$ cat src/rtl/nibble_rx_pkg.sv
// Shared types and line levels for the nibble frame receiver.
package nibble_rx_pkg;

  typedef enum logic [1:0] {
    IDLE,
    DATA,
    PARITY,
    STOP
  } rx_state_t;

  localparam logic START_LVL = 1'b0;
  localparam logic STOP_LVL  = 1'b1;
  localparam logic IDLE_LVL  = 1'b1;

endpackage

$ cat src/rtl/serial_shift_in.sv
// LSB-first shift-in register with bit counter.
module serial_shift_in #(
  parameter int DATA_W = 4
) (
  input  logic              clk,
  input  logic              rst,
  input  logic              clr,
  input  logic              shift_en,
  input  logic              din,
  output logic [DATA_W-1:0] data,
  output logic              done
);

  localparam int CW = $clog2(DATA_W + 1);

  logic [CW-1:0] cnt;

  assign done = shift_en && (cnt == CW'(DATA_W - 1));

  always_ff @(posedge clk) begin
    if (rst || clr) begin
      data <= '0;
      cnt  <= '0;
    end else if (shift_en) begin
      for (int i = 0; i < DATA_W; i++) begin
        if (cnt == CW'(i)) data[i] <= din;
      end
      // wrap on the last bit so cnt stays within 0..DATA_W-1
      cnt <= done ? '0 : cnt + CW'(1);
    end
  end

endmodule

$ cat src/rtl/nibble_frame_rx.sv
// Framed serial receiver feeding a load-enabled register.
module nibble_frame_rx
  import nibble_rx_pkg::*;
#(
  parameter int DATA_W     = 4,
  parameter bit PARITY_EN  = 1'b1,
  parameter bit ODD_PARITY = 1'b0
) (
  input  logic              clk,
  input  logic              rst,
  input  logic              bit_tick,
  input  logic              rx_in,
  output logic [DATA_W-1:0] d_out,
  output logic              load_en,
  output logic              parity_err,
  output logic              frame_err,
  output logic              busy
);

  rx_state_t         state_q, state_d;
  logic              clr, shift_en, done;
  logic              par_q, par_ok;
  logic [DATA_W-1:0] sh_data;

  serial_shift_in #(.DATA_W(DATA_W)) u_shift (
    .clk      (clk),
    .rst      (rst),
    .clr      (clr),
    .shift_en (shift_en),
    .din      (rx_in),
    .data     (sh_data),
    .done     (done)
  );

  assign par_ok = !PARITY_EN ||
                  ((^{sh_data, par_q}) == ODD_PARITY);
  assign busy   = (state_q != IDLE);

  always_comb begin
    state_d  = state_q;
    clr      = 1'b0;
    shift_en = 1'b0;
    if (bit_tick) begin
      unique case (state_q)
        IDLE: begin
          if (rx_in == START_LVL) begin
            state_d = DATA;
            clr     = 1'b1;
          end
        end
        DATA: begin
          shift_en = 1'b1;
          if (done) state_d = PARITY_EN ? PARITY : STOP;
        end
        PARITY: state_d = STOP;
        STOP:   state_d = IDLE;
        default: state_d = IDLE;
      endcase
    end
  end

  always_ff @(posedge clk) begin
    if (rst) begin
      state_q    <= IDLE;
      par_q      <= 1'b0;
      d_out      <= '0;
      load_en    <= 1'b0;
      parity_err <= 1'b0;
      frame_err  <= 1'b0;
    end else begin
      load_en    <= 1'b0;
      parity_err <= 1'b0;
      frame_err  <= 1'b0;
      if (bit_tick) begin
        state_q <= state_d;
        if (state_q == PARITY) par_q <= rx_in;
        if (state_q == STOP) begin
          if (rx_in != STOP_LVL) begin
            frame_err <= 1'b1;
          end else if (par_ok) begin
            d_out   <= sh_data;
            load_en <= 1'b1;
          end else begin
            parity_err <= 1'b1;
          end
        end
      end
    end
  end

endmodule
$ cat config.mk
export PLATFORM = ihp-sg13g2
export DESIGN_NAME = nibble_frame_rx
export DESIGN_NICKNAME = d
export VERILOG_FILES = /design/src/rtl/nibble_rx_pkg.sv /design/src/rtl/serial_shift_in.sv /design/src/rtl/nibble_frame_rx.sv
export SDC_FILE = /design/constraint.sdc
export NUM_CORES = 1
export LEC_CHECK = 0
export BUFFER_PORTS_ARGS = -buffer_cell sg13g2_buf_2
export CAP_MARGIN = 30
export CORE_ASPECT_RATIO = 1.25
export CORE_MARGIN = 35
export CORE_UTILIZATION = 30
export CTS_CLUSTER_DIAMETER = 120
export DETAILED_ROUTE_END_ITERATION = 10
export GPL_ROUTABILITY_DRIVEN = 1
export PLACE_DENSITY = 0.52
export SLEW_MARGIN = 20
export SYNTH_ARGS = -nofsm -noshare
export SYNTH_HDL_FRONTEND = slang
export SYNTH_SLANG_ARGS = --single-unit
export TNS_END_PERCENT = 1
$ cat constraint.sdc
create_clock -name clk -period 1.35 [get_ports clk]
set_input_delay 0.0675 -clock clk [delete_from_list [all_inputs] [get_ports clk]]
set_output_delay 0.0675 -clock clk [all_outputs]
set_load 0.1 [all_outputs]
==> flow_summary.json, run 1 <==
{
  "outcome": "completed",
  "cts-root-buf": "buf_4",
  "io_pins": 12,
  "placed_cells": 112,
  "portBuffers": 11,
  "maxSlewHeadroom_pct": 87.8,
  "routed_wl_um": 2370,
  "p_sw_share_pct": 15.1,
  "cp-start-kind": "flop",
  "holdBufCountCts": 0,
  "syn_area_per_cell_um2": 18.3,
  "switchingPower_mw": 0.149,
  "p_per_area_nw_per_um2": 533,
  "ys_types": 22,
  "gp_congestion": 0.485,
  "fin_crit_sh_pct": 81.9,
  "nets": 123,
  "fillCellCount": 319,
  "drive_gt1_share_pct": 16.7,
  "timing.max_cap.violations": 0,
  "postCtsSetupBuffers": 0,
  "area_delta_synth_final_pct": 17.9,
  "synth_cells": 86,
  "drv_fanout": 0,
  "crit_family": "simple AND/OR/NAND/NOR gates",
  "gr-total-overflow": 0,
  "cp_num_buf_inv": 0,
  "dpl.hpwl_um": 1910,
  "final_cell_mix": "17 x dfrbpq_1, 17 x tiehi, 12 x buf_2",
  "ys_ff_latch": 17,
  "cp_slowest_stage_delay_ns": 0.27,
  "cts_resized": 0,
  "initial_core_util_pct": 32.4,
  "core_um2": 4860,
  "clk_pin_slew_worst_paths_ns": 0.04,
  "cts_buffers": 5,
  "cts.path.max_buffers": 2,
  "worstPathMaxFanout": 7,
  "finalHoldViolations": 0,
  "cpMaxStageDelayCell": "nand3b_1",
  "first_global_vias": 628,
  "via_per_inst": 4.88,
  "crit_type": "reg -> reg",
  "dieArea_um2": 20400,
  "n_antenna_cell": 0,
  "synth-warning-count": 1,
  "dieWidth_um": 135,
  "die_h_um": 151,
  "grt_antenna_before_repair": 0,
  "nWellTaps": 0,
  "combPwrFrac_pct": 4.1,
  "wl_per_cell_um": 19.8,
  "netlist_area_um2": 1570,
  "power.internal_mw": 0.840,
  "drt_iter0_drc": 31,
  "drv_slew": 0,
  "path_cells": "nand3b_1, nor3_1, mux2_1, and2_1",
  "post-place-ws_ns": 0.242,
  "hold_path.class": "in -> reg",
  "setup_viol": 0,
  "num_rows": 20,
  "grt_pass1_wl_um": 3730,
  "cp.required_ns": 1.43,
  "ant_nets": 0,
  "fin_ws_ns": 0.244,
  "power.leakage_nw": 192,
  "htreeDepth": 2,
  "seqPwrFrac_pct": 69.6,
  "fin_tns_setup_ns": 0,
  "fin_skew_ns": 0.00447,
  "clkPwrFrac_pct": 26.2,
  "final_cell_count_no_fill": 120,
  "ir_drop_mv": 1.95,
  "via_count": 585,
  "firstDrtPassIters": 4,
  "track_usage_pct": 1.77,
  "end_kind": "flop",
  "grt_max_degree": 9,
  "rsz0062_at_grt": "false",
  "cts_tree": "done",
  "synth.yosys.seq_area_share_pct": 52.9,
  "tightest_slew_ns": 0.307,
  "drc": 0,
  "worstPathArrival_ns": 1.18,
  "worstSkewPairLatency_ns": 0.18,
  "min_period_ns": 1.11,
  "clock-sinks": 17,
  "max_freq_mhz": 904
}
==> synth_stat cells, drive strengths merged <==
cell type  number  area, µm²
dfrbpq         17        833
mux2            9        167
nor2b           9       81.6
nor2            7       54.4
and2            6       54.4
nor3            6       54.4
inv             5       27.2
xnor2           5       72.6
nor4            4       43.5
o21ai           4       36.3
a21oi           3       27.2
buf             3       39.9
nand2           2       14.5
xor2            2       29.0
nand3b          1       12.7
nand4           1       10.9
or2             1       9.07
tiehi           1       7.26
==> power by group through the flow <==
stage                     logic [mW]  registers (mW)  clock network [mW]
after floorplan               0.0328           0.696                   0
after global placement        0.0408           0.696                   0
after detailed placement      0.0408           0.697                   0
after CTS                     0.0409           0.688               0.275
after global routing          0.0461           0.688               0.291
final                         0.0410           0.689               0.260
==> per-layer routing <==
layer | vias up | share of wire, % | GRT usage (%) | routed length (µm)
Metal1 | 353 | - | - | -
Metal2 | 225 | 59 | 4.49 | 1400
Metal3 | 7 | 40 | 2.78 | 956
Metal4 | 0 | 0.76 | 0 | 18
Metal5 | - | 0 | 0 | 0
==> worst paths after layout <==
| kind | startpoint | to | slack, ns | cells past startpoint |
|---|---|---|---|---|
| worst min-delay path | rst | d_out[3] | 0.06 | 2 |
| worst min register to register | d_out[3] | d_out[3] | 0.33 | 2 |
| worst max-delay path | state_q[0] | u_shift.data[3] | 0.24 | 4 |
| worst max register to register | state_q[0] | u_shift.data[3] | 0.24 | 4 |
==> sequential cells by signal, indices dropped and copies added (netlist names) <==
signal,count
state_q,2
u_shift.cnt,3
frame_err,1
parity_err,1
par_q,1
u_shift.data,4
load_en,1
d_out,4
==> worst reg2reg max path, stage delays in order (launching register included) <==
cell,delay (ns)
dfrbpq_1,0.24
nand3b_1,0.27
nor3_1,0.22
mux2_1,0.20
and2_1,0.07
==> through the flow <==
step | area (µm²) | util (%) | power, mW | hold slack (ns)
after floorplan | 1690 | - | 0.729 | 0.184
after global placement | 1770 | 36.3 | 0.737 | 0.254
after detailed placement | 1770 | 36.3 | 0.737 | 0.255
after CTS | 1860 | 38.2 | 1.00 | 0.0555
after global routing | 1860 | 38.2 | 1.03 | 0.0657
final | 1860 | 38.2 | 0.989 | 0.0607
==> logic make-up (layout without fill, tap and decap cells) <==
| group | Yosys count | after routing | share of synthesized area [%] |
|---|---|---|---|
| buffers and inverters | 8 | 26 | 4.26 |
| and+or+nand+nor | 37 | 37 | 21.3 |
| other | 1 | 17 | 0.461 |
| AOI/OAI and AO/OA | 7 | 7 | 4.03 |
| xor gates and xnor gates | 7 | 7 | 6.45 |
| muxes | 9 | 9 | 10.6 |
| DFF | 17 | 17 | 52.9 |
==> cell type report <==
class / count / area, µm² / share of cell area (%)
multi-input combinational: 60 / 668 / 36.0
clock buffer: 5 / 72.6 / 3.91
tie: 17 / 123 / 6.65
sequential: 17 / 833 / 44.9
timing repair buffer: 13 / 116 / 6.26
inverter: 5 / 27.2 / 1.47
clock inverter: 3 / 16.3 / 0.880
(Power assumes the default switching activity.)
==> run 2: changes to the inputs <==
- ABC_AREA: unset -> 1
- PLACE_DENSITY: 0.52 -> 0.54
- clock period: 1.35 -> 0.94 ns (I/O delays scaled with it)
==> run 2 against run 1 <==
Compared with the run above:
- synthesized cell count increased by 16%
- area after synthesis shrank 2.0%
- total power is 51% higher
- critical path depth rose by 3
- sequential share of layout area decreased by 2.4 points
- design area is 6.2% higher
- worst setup slack lost 0.20 ns
- register-to-register slack got worse by 0.20 ns
- first-iteration DRC count up 3.2%
- via count grew 19%
- clock power grew 44%
- largest cell class unchanged
- highest routed layer unchanged
==> flow_summary.json, run 2 <==
{
  "crit_family": "simple AND/OR/NAND/NOR gates",
  "core_um2": 4830,
  "synth.yosys.seq_area_share_pct": 53.9,
  "synth_cells": 100,
  "drc": 0,
  "firstDrtPassIters": 4,
  "nWellTaps": 0,
  "end_kind": "flop",
  "route.layer.metal2.wl_um": 1460,
  "top_regs": "d_out (4), u_shift.data (4), u_shift.cnt (3)",
  "ys_ff_latch": 17,
  "clk_pin_slew_worst_paths_ns": 0.04,
  "p_sw_share_pct": 17.1,
  "cts.path.max_buffers": 2,
  "fin_crit_sh_pct": 95.6,
  "final_cell_mix": "17 x tiehi, 16 x inv_1, 15 x dfrbpq_1",
  "worstHoldStart": "rst",
  "cts-root-buf": "buf_4",
  "gp_congestion": 0.484,
  "cpMaxStageDelayCell": "dfrbpq_1",
  "drt_iter0_drc": 32,
  "power.internal_mw": 1.24,
  "path_cells": "inv_4, nand3_1, nor2_2, nand3_1, a21oi_2, nand2b_2, a21oi_2",
  "netlist_top_cells_count": "17 x dfrbpq_1, 14 x inv_1, 12 x nand2_1, 12 x nand3_1, 8 x a21oi_1",
  "power.leakage_nw": 184,
  "ys_top_cells_by_area": "dfrbpq_1 54%, nand3_1 7.1%, nand2_1 5.6%",
  "clock-sinks": 17,
  "report.power.total_mw": 1.50,
  "grt_max_degree": 9,
  "syn_area_per_cell_um2": 15.4,
  "timing.max_cap.violations": 0,
  "cp_slowest_stage_delay_ns": 0.22,
  "synth-warning-count": 1,
  "track_usage_pct": 1.96,
  "drive_gt1_share_pct": 20.3,
  "dieArea_um2": 20200,
  "r2r_start": "state_q[1]",
  "post-place-ws_ns": -0.0260,
  "n_antenna_cell": 0,
  "cts_buffers": 5,
  "combPwrFrac_pct": 8.1,
  "worstSkewPairLatency_ns": 0.19,
  "crit_type": "reg -> reg",
  "num_rows": 20,
  "min_period_ns": 0.899,
  "drv_fanout": 0,
  "io_pins": 12,
  "post-synth-top-area-fraction_pct": 53.9,
  "final_cell_count_no_fill": 148,
  "cp.required_ns": 1.01,
  "drv_slew": 0,
  "placed_cell_area_um2": 1830,
  "worstPathMaxFanout": 3,
  "maxSlewHeadroom_pct": 91.3,
  "ir_drop_mv": 4.02,
  "grt_pass1_wl_um": 4220,
  "netlist_area_um2": 1540,
  "stdcell_area_um2": 1970,
  "dieWidth_um": 134,
  "yosysMostFrequentCell": "dfrbpq_1",
  "setup_viol": 0,
  "ant_nets": 0,
  "htreeDepth": 2,
  "max_freq_mhz": 1110,
  "area_delta_synth_final_pct": 27.6,
  "outcome": "completed",
  "crit_start": "state_q[1]",
  "highest_layer": "Metal4",
  "wl_metal3_um": 1110,
  "finalHoldViolations": 0,
  "die_h_um": 150,
  "wl_per_cell_um": 17.7,
  "yosysTopAreaCell": "dfrbpq_1",
  "initial_core_util_pct": 32.0,
  "first_global_vias": 726,
  "fin_ws_ns": 0.0413,
  "p_per_area_nw_per_um2": 760,
  "worstPathArrival_ns": 0.97,
  "rsz0062_at_grt": "true",
  "fillCellCount": 318,
  "placed_cells": 137,
  "dpl.hpwl_um": 2150,
  "portBuffers": 11,
  "switchingPower_mw": 0.256,
  "via_per_inst": 4.70,
  "fin_skew_ns": 0.00466,
  "clkPwrFrac_pct": 25.1,
  "seqPwrFrac_pct": 66.8,
  "cp-start-kind": "flop",
  "via_count": 696,
  "tightest_slew_ns": 0.219,
  "wl_metal4_um": 39,
  "gr-total-overflow": 0,
  "cts_tree": "done",
  "fin_hold_ws_ns": 0.0324,
  "grt_antenna_before_repair": 0,
  "synthFlopType": "dfrbpq_1",
  "ys_types": 20,
  "final_common_cell": "tiehi",
  "routed_wl_um": 2620,
  "cp_num_buf_inv": 1,
  "hold_path.class": "in -> reg",
  "nets": 151
}
[run 2: cell families (layout without fill, tap and decap cells)]
logic type	Yosys count	after routing	synth area share [%]
AO/OA/AOI/OAI	17	17	11.0
XOR/XNOR	2	2	1.88
buffers and inverters	15	47	5.64
flip-flops	17	17	53.9
other	1	17	0.470
AND/OR/NAND/NOR	48	48	27.0
[run 2: per-layer routing]
| layer | up-vias | track usage [%] |
|---|---|---|
| Metal2 | 275 | 4.73 |
| Metal3 | 6 | 3.27 |
| Metal1 | 415 | - |
| Metal4 | 0 | 0 |
| Metal5 | - | 0 |
[run 2: repair_timing]
| action | in CTS | in global routing |
|---|---|---|
| hold endpoints to repair | 0 | 0 |
| setup endpoints to repair | 4 | 13 |
| setup buffers | 3 | 0 |
| pin swaps | 0 | 1 |
| hold buffers | 0 | 0 |
| gates resized for setup | 1 | 5 |
[run 2: worst reg2reg max path: stages, from the launching register on]
cell and delay (ns):
dfrbpq_1 0.22, inv_4 0.03, nand3_1 0.10, nor2_2 0.07
nand3_1 0.14, a21oi_2 0.11, nand2b_2 0.05, a21oi_2 0.06
[run 2: worst paths after layout]
path / to / slack [ns] / cells past startpoint
hold reg to reg: u_shift.cnt[2] / 0.29 / 1
setup reg to reg: state_q[1] / 0.04 / 7
setup / recovery: state_q[1] / 0.04 / 7
hold / removal: state_q[1] / 0.03 / 2
[run 2: layout make-up]
| type | count | area, µm² | area share [%] |
|---|---|---|---|
| flip-flops and latches | 17 | 836 | 42.4 |
| multi-input cells | 67 | 624 | 31.7 |
| repair buffers | 24 | 209 | 10.6 |
| tie cells | 17 | 123 | 6.26 |
| inverters | 15 | 88.9 | 4.51 |
| clock buffers | 5 | 72.6 | 3.68 |
| clock inverters | 3 | 16.3 | 0.829 |
[run 2: metrics by stage]
stage,util [%],TNS [ns]
floorplan,-,0
global placement,38.0,0
detailed placement,38.0,-0.0965
CTS,40.5,0
global route,40.8,-0.456
finish,40.8,0
[run 2: power by group through the flow]
stage / Clock [mW] / Combinational [mW] / Sequential, mW
finish: 0.375 / 0.121 / 1.00
global placement: 0 / 0.113 / 1.01
floorplan: 0 / 0.0745 / 1.01
CTS: 0.391 / 0.119 / 0.999
detailed placement: 0 / 0.113 / 1.01
global route: 0.418 / 0.135 / 1.00
==> run 3: changes to the inputs <==
- CORE_ASPECT_RATIO: 1.25 -> unset
- CORE_UTILIZATION: 30 -> 40
- PLACE_DENSITY: 0.54 -> 0.61
- clock period: 0.94 -> 1.05 ns (I/O delays scaled with it)
==> run 3 against run 2 <==
Compared with the run above:
- via count grew 3.6%
- wire length increased by 4.4%
- sequential cell count unchanged
- critical path depth unchanged
- clock skew up 0.0065 ns
- largest cell class unchanged
- largest power group unchanged
==> flow_summary.json, run 3 (synthesized netlist as in run 2, its figures left out) <==
{
  "dieArea_um2": 17500,
  "maxSlewHeadroom_pct": 90.2,
  "nWellTaps": 0,
  "via_per_inst": 5.04,
  "grt_pass1_wl_um": 4190,
  "first_global_vias": 684,
  "cts_buffers": 5,
  "rsz0062_at_grt": "true",
  "track_usage_pct": 2.16,
  "cts-root-buf": "buf_2",
  "holdPathEnd": "state_q[1]",
  "via_count": 721,
  "crit_type": "reg -> reg",
  "cts.path.max_buffers": 2,
  "grt_max_degree": 9,
  "r2r.worst_path.cells": 7,
  "fillCellCount": 210,
  "grt_use_metal4_pct": 0,
  "p_per_area_nw_per_um2": 654,
  "final_core_util_pct": 54.1,
  "min_period_ns": 0.978,
  "io_pins": 12,
  "portBuffers": 11,
  "worstHoldStart": "rst",
  "fin_hold_ws_ns": 0.0300,
  "area_delta_synth_final_pct": 23.0,
  "outcome": "completed",
  "htreeDepth": 2,
  "placed_cells": 129,
  "dieWidth_um": 132,
  "top_regs": "d_out (4), u_shift.data (4), u_shift.cnt (3)",
  "die_h_um": 132,
  "power.leakage_nw": 106,
  "num_rows": 15,
  "clock-sinks": 17,
  "grt.metal3_usage_pct": 3.18,
  "drive_gt1_share_pct": 22.4,
  "drt_iter0_drc": 73,
  "n_antenna_cell": 0,
  "hold_path_depth": 2,
  "hold_path.class": "in -> reg",
  "clk_pin_slew_worst_paths_ns": 0.06,
  "worstSkewPairLatency_ns": 0.18,
  "report.power.total_mw": 1.24,
  "wl_per_cell_um": 19.1,
  "drv_slew": 0,
  "routed_wl_um": 2730,
  "max_freq_mhz": 1020,
  "timing.max_cap.violations": 0,
  "cts_tree": "done",
  "end_kind": "flop",
  "tightest_slew_ns": 0.247,
  "fin_ws_ns": 0.0723,
  "initial_core_util_pct": 44.0,
  "fin_crit_sh_pct": 93.1,
  "ir_drop_mv": 4.76,
  "nets": 146,
  "cp.required_ns": 1.12,
  "worstPathMaxFanout": 5,
  "grt_busiest_layer": "Metal2",
  "r2r_end": "state_q[1]",
  "grt_use_metal2_pct": 5.72,
  "cp-start-kind": "flop",
  "setup_viol": 0,
  "gr-total-overflow": 0,
  "reg2reg_slack_ns": 0.07,
  "drv_fanout": 0,
  "dpl.hpwl_um": 2090,
  "final_cell_mix": "17 x buf_2, 17 x tiehi, 15 x inv_1",
  "ant_nets": 0,
  "worstPathArrival_ns": 1.05,
  "r2r_start": "state_q[1]",
  "grt_antenna_before_repair": 0,
  "finalHoldViolations": 0,
  "core_um2": 3510,
  "fin_skew_ns": 0.0112,
  "drc": 0,
  "firstDrtPassIters": 4,
  "gp_congestion": 0.453,
  "final_cell_count_no_fill": 143,
  "post-place-ws_ns": 0.0159
}
[run 3: cell type report]
cell class	instances	area [µm²]	area share (%)
inverter	15	90.7	4.78
timing repair buffer	19	160	8.40
sequential	17	840	44.2
multi-input combinational	67	624	32.9
clock buffer	5	45.4	2.39
tie	17	123	6.49
clock inverter	3	16.3	0.860
[run 3: through the flow]
| step | setup TNS (ns) | area (µm²) |
|---|---|---|
| floorplan | 0 | 1660 |
| global placement | 0 | 1770 |
| detailed placement | 0 | 1770 |
| CTS | 0 | 1850 |
| global route | -0.00401 | 1900 |
| finish | 0 | 1900 |
[run 3: worst max-delay path by stage]
stage | end | start | cells past startpoint | slack [ns]
2_1_floorplan | state_q[1] | state_q[0] | 6 | 0.15
3_3_place_gp | d_out[3] | state_q[1] | 5 | 0.09
3_5_place_dp | state_q[1] | state_q[0] | 6 | 0.02
4_1_cts | state_q[1] | state_q[0] | 6 | 0.01
5_1_grt | state_q[1] | state_q[1] | 7 | -0.004
6_report | state_q[1] | state_q[1] | 7 | 0.07
[run 3: worst max-delay path, stage by stage, from the launching register on]
cell and delay [ns]:
dfrbpq_2 0.23, inv_4 0.03, nand3_1 0.11, nor2_2 0.11, nand3_1 0.16, a21oi_2 0.11, nand2b_2 0.06, a21oi_2 0.05
[run 3: what timing repair did]
item | CTS | global route
gates resized for setup | 1 | 8
hold buffers | 0 | 0
setup buffers | 1 | 5
setup endpoints to repair | 2 | 10
pin swaps | 1 | 2
[run 3: where the power goes]
group	total, mW	internal [mW]	switching (mW)
sequential	0.895	0.887	0.00809
combinational	0.100	0.0308	0.0693
clock	0.248	0.103	0.145
[run 3: layer usage]
metal   up-vias  wire (µm)
Metal3       11       1050
Metal4        0         46
Metal2      303       1640
Metal5        -          0
Metal1      407          -
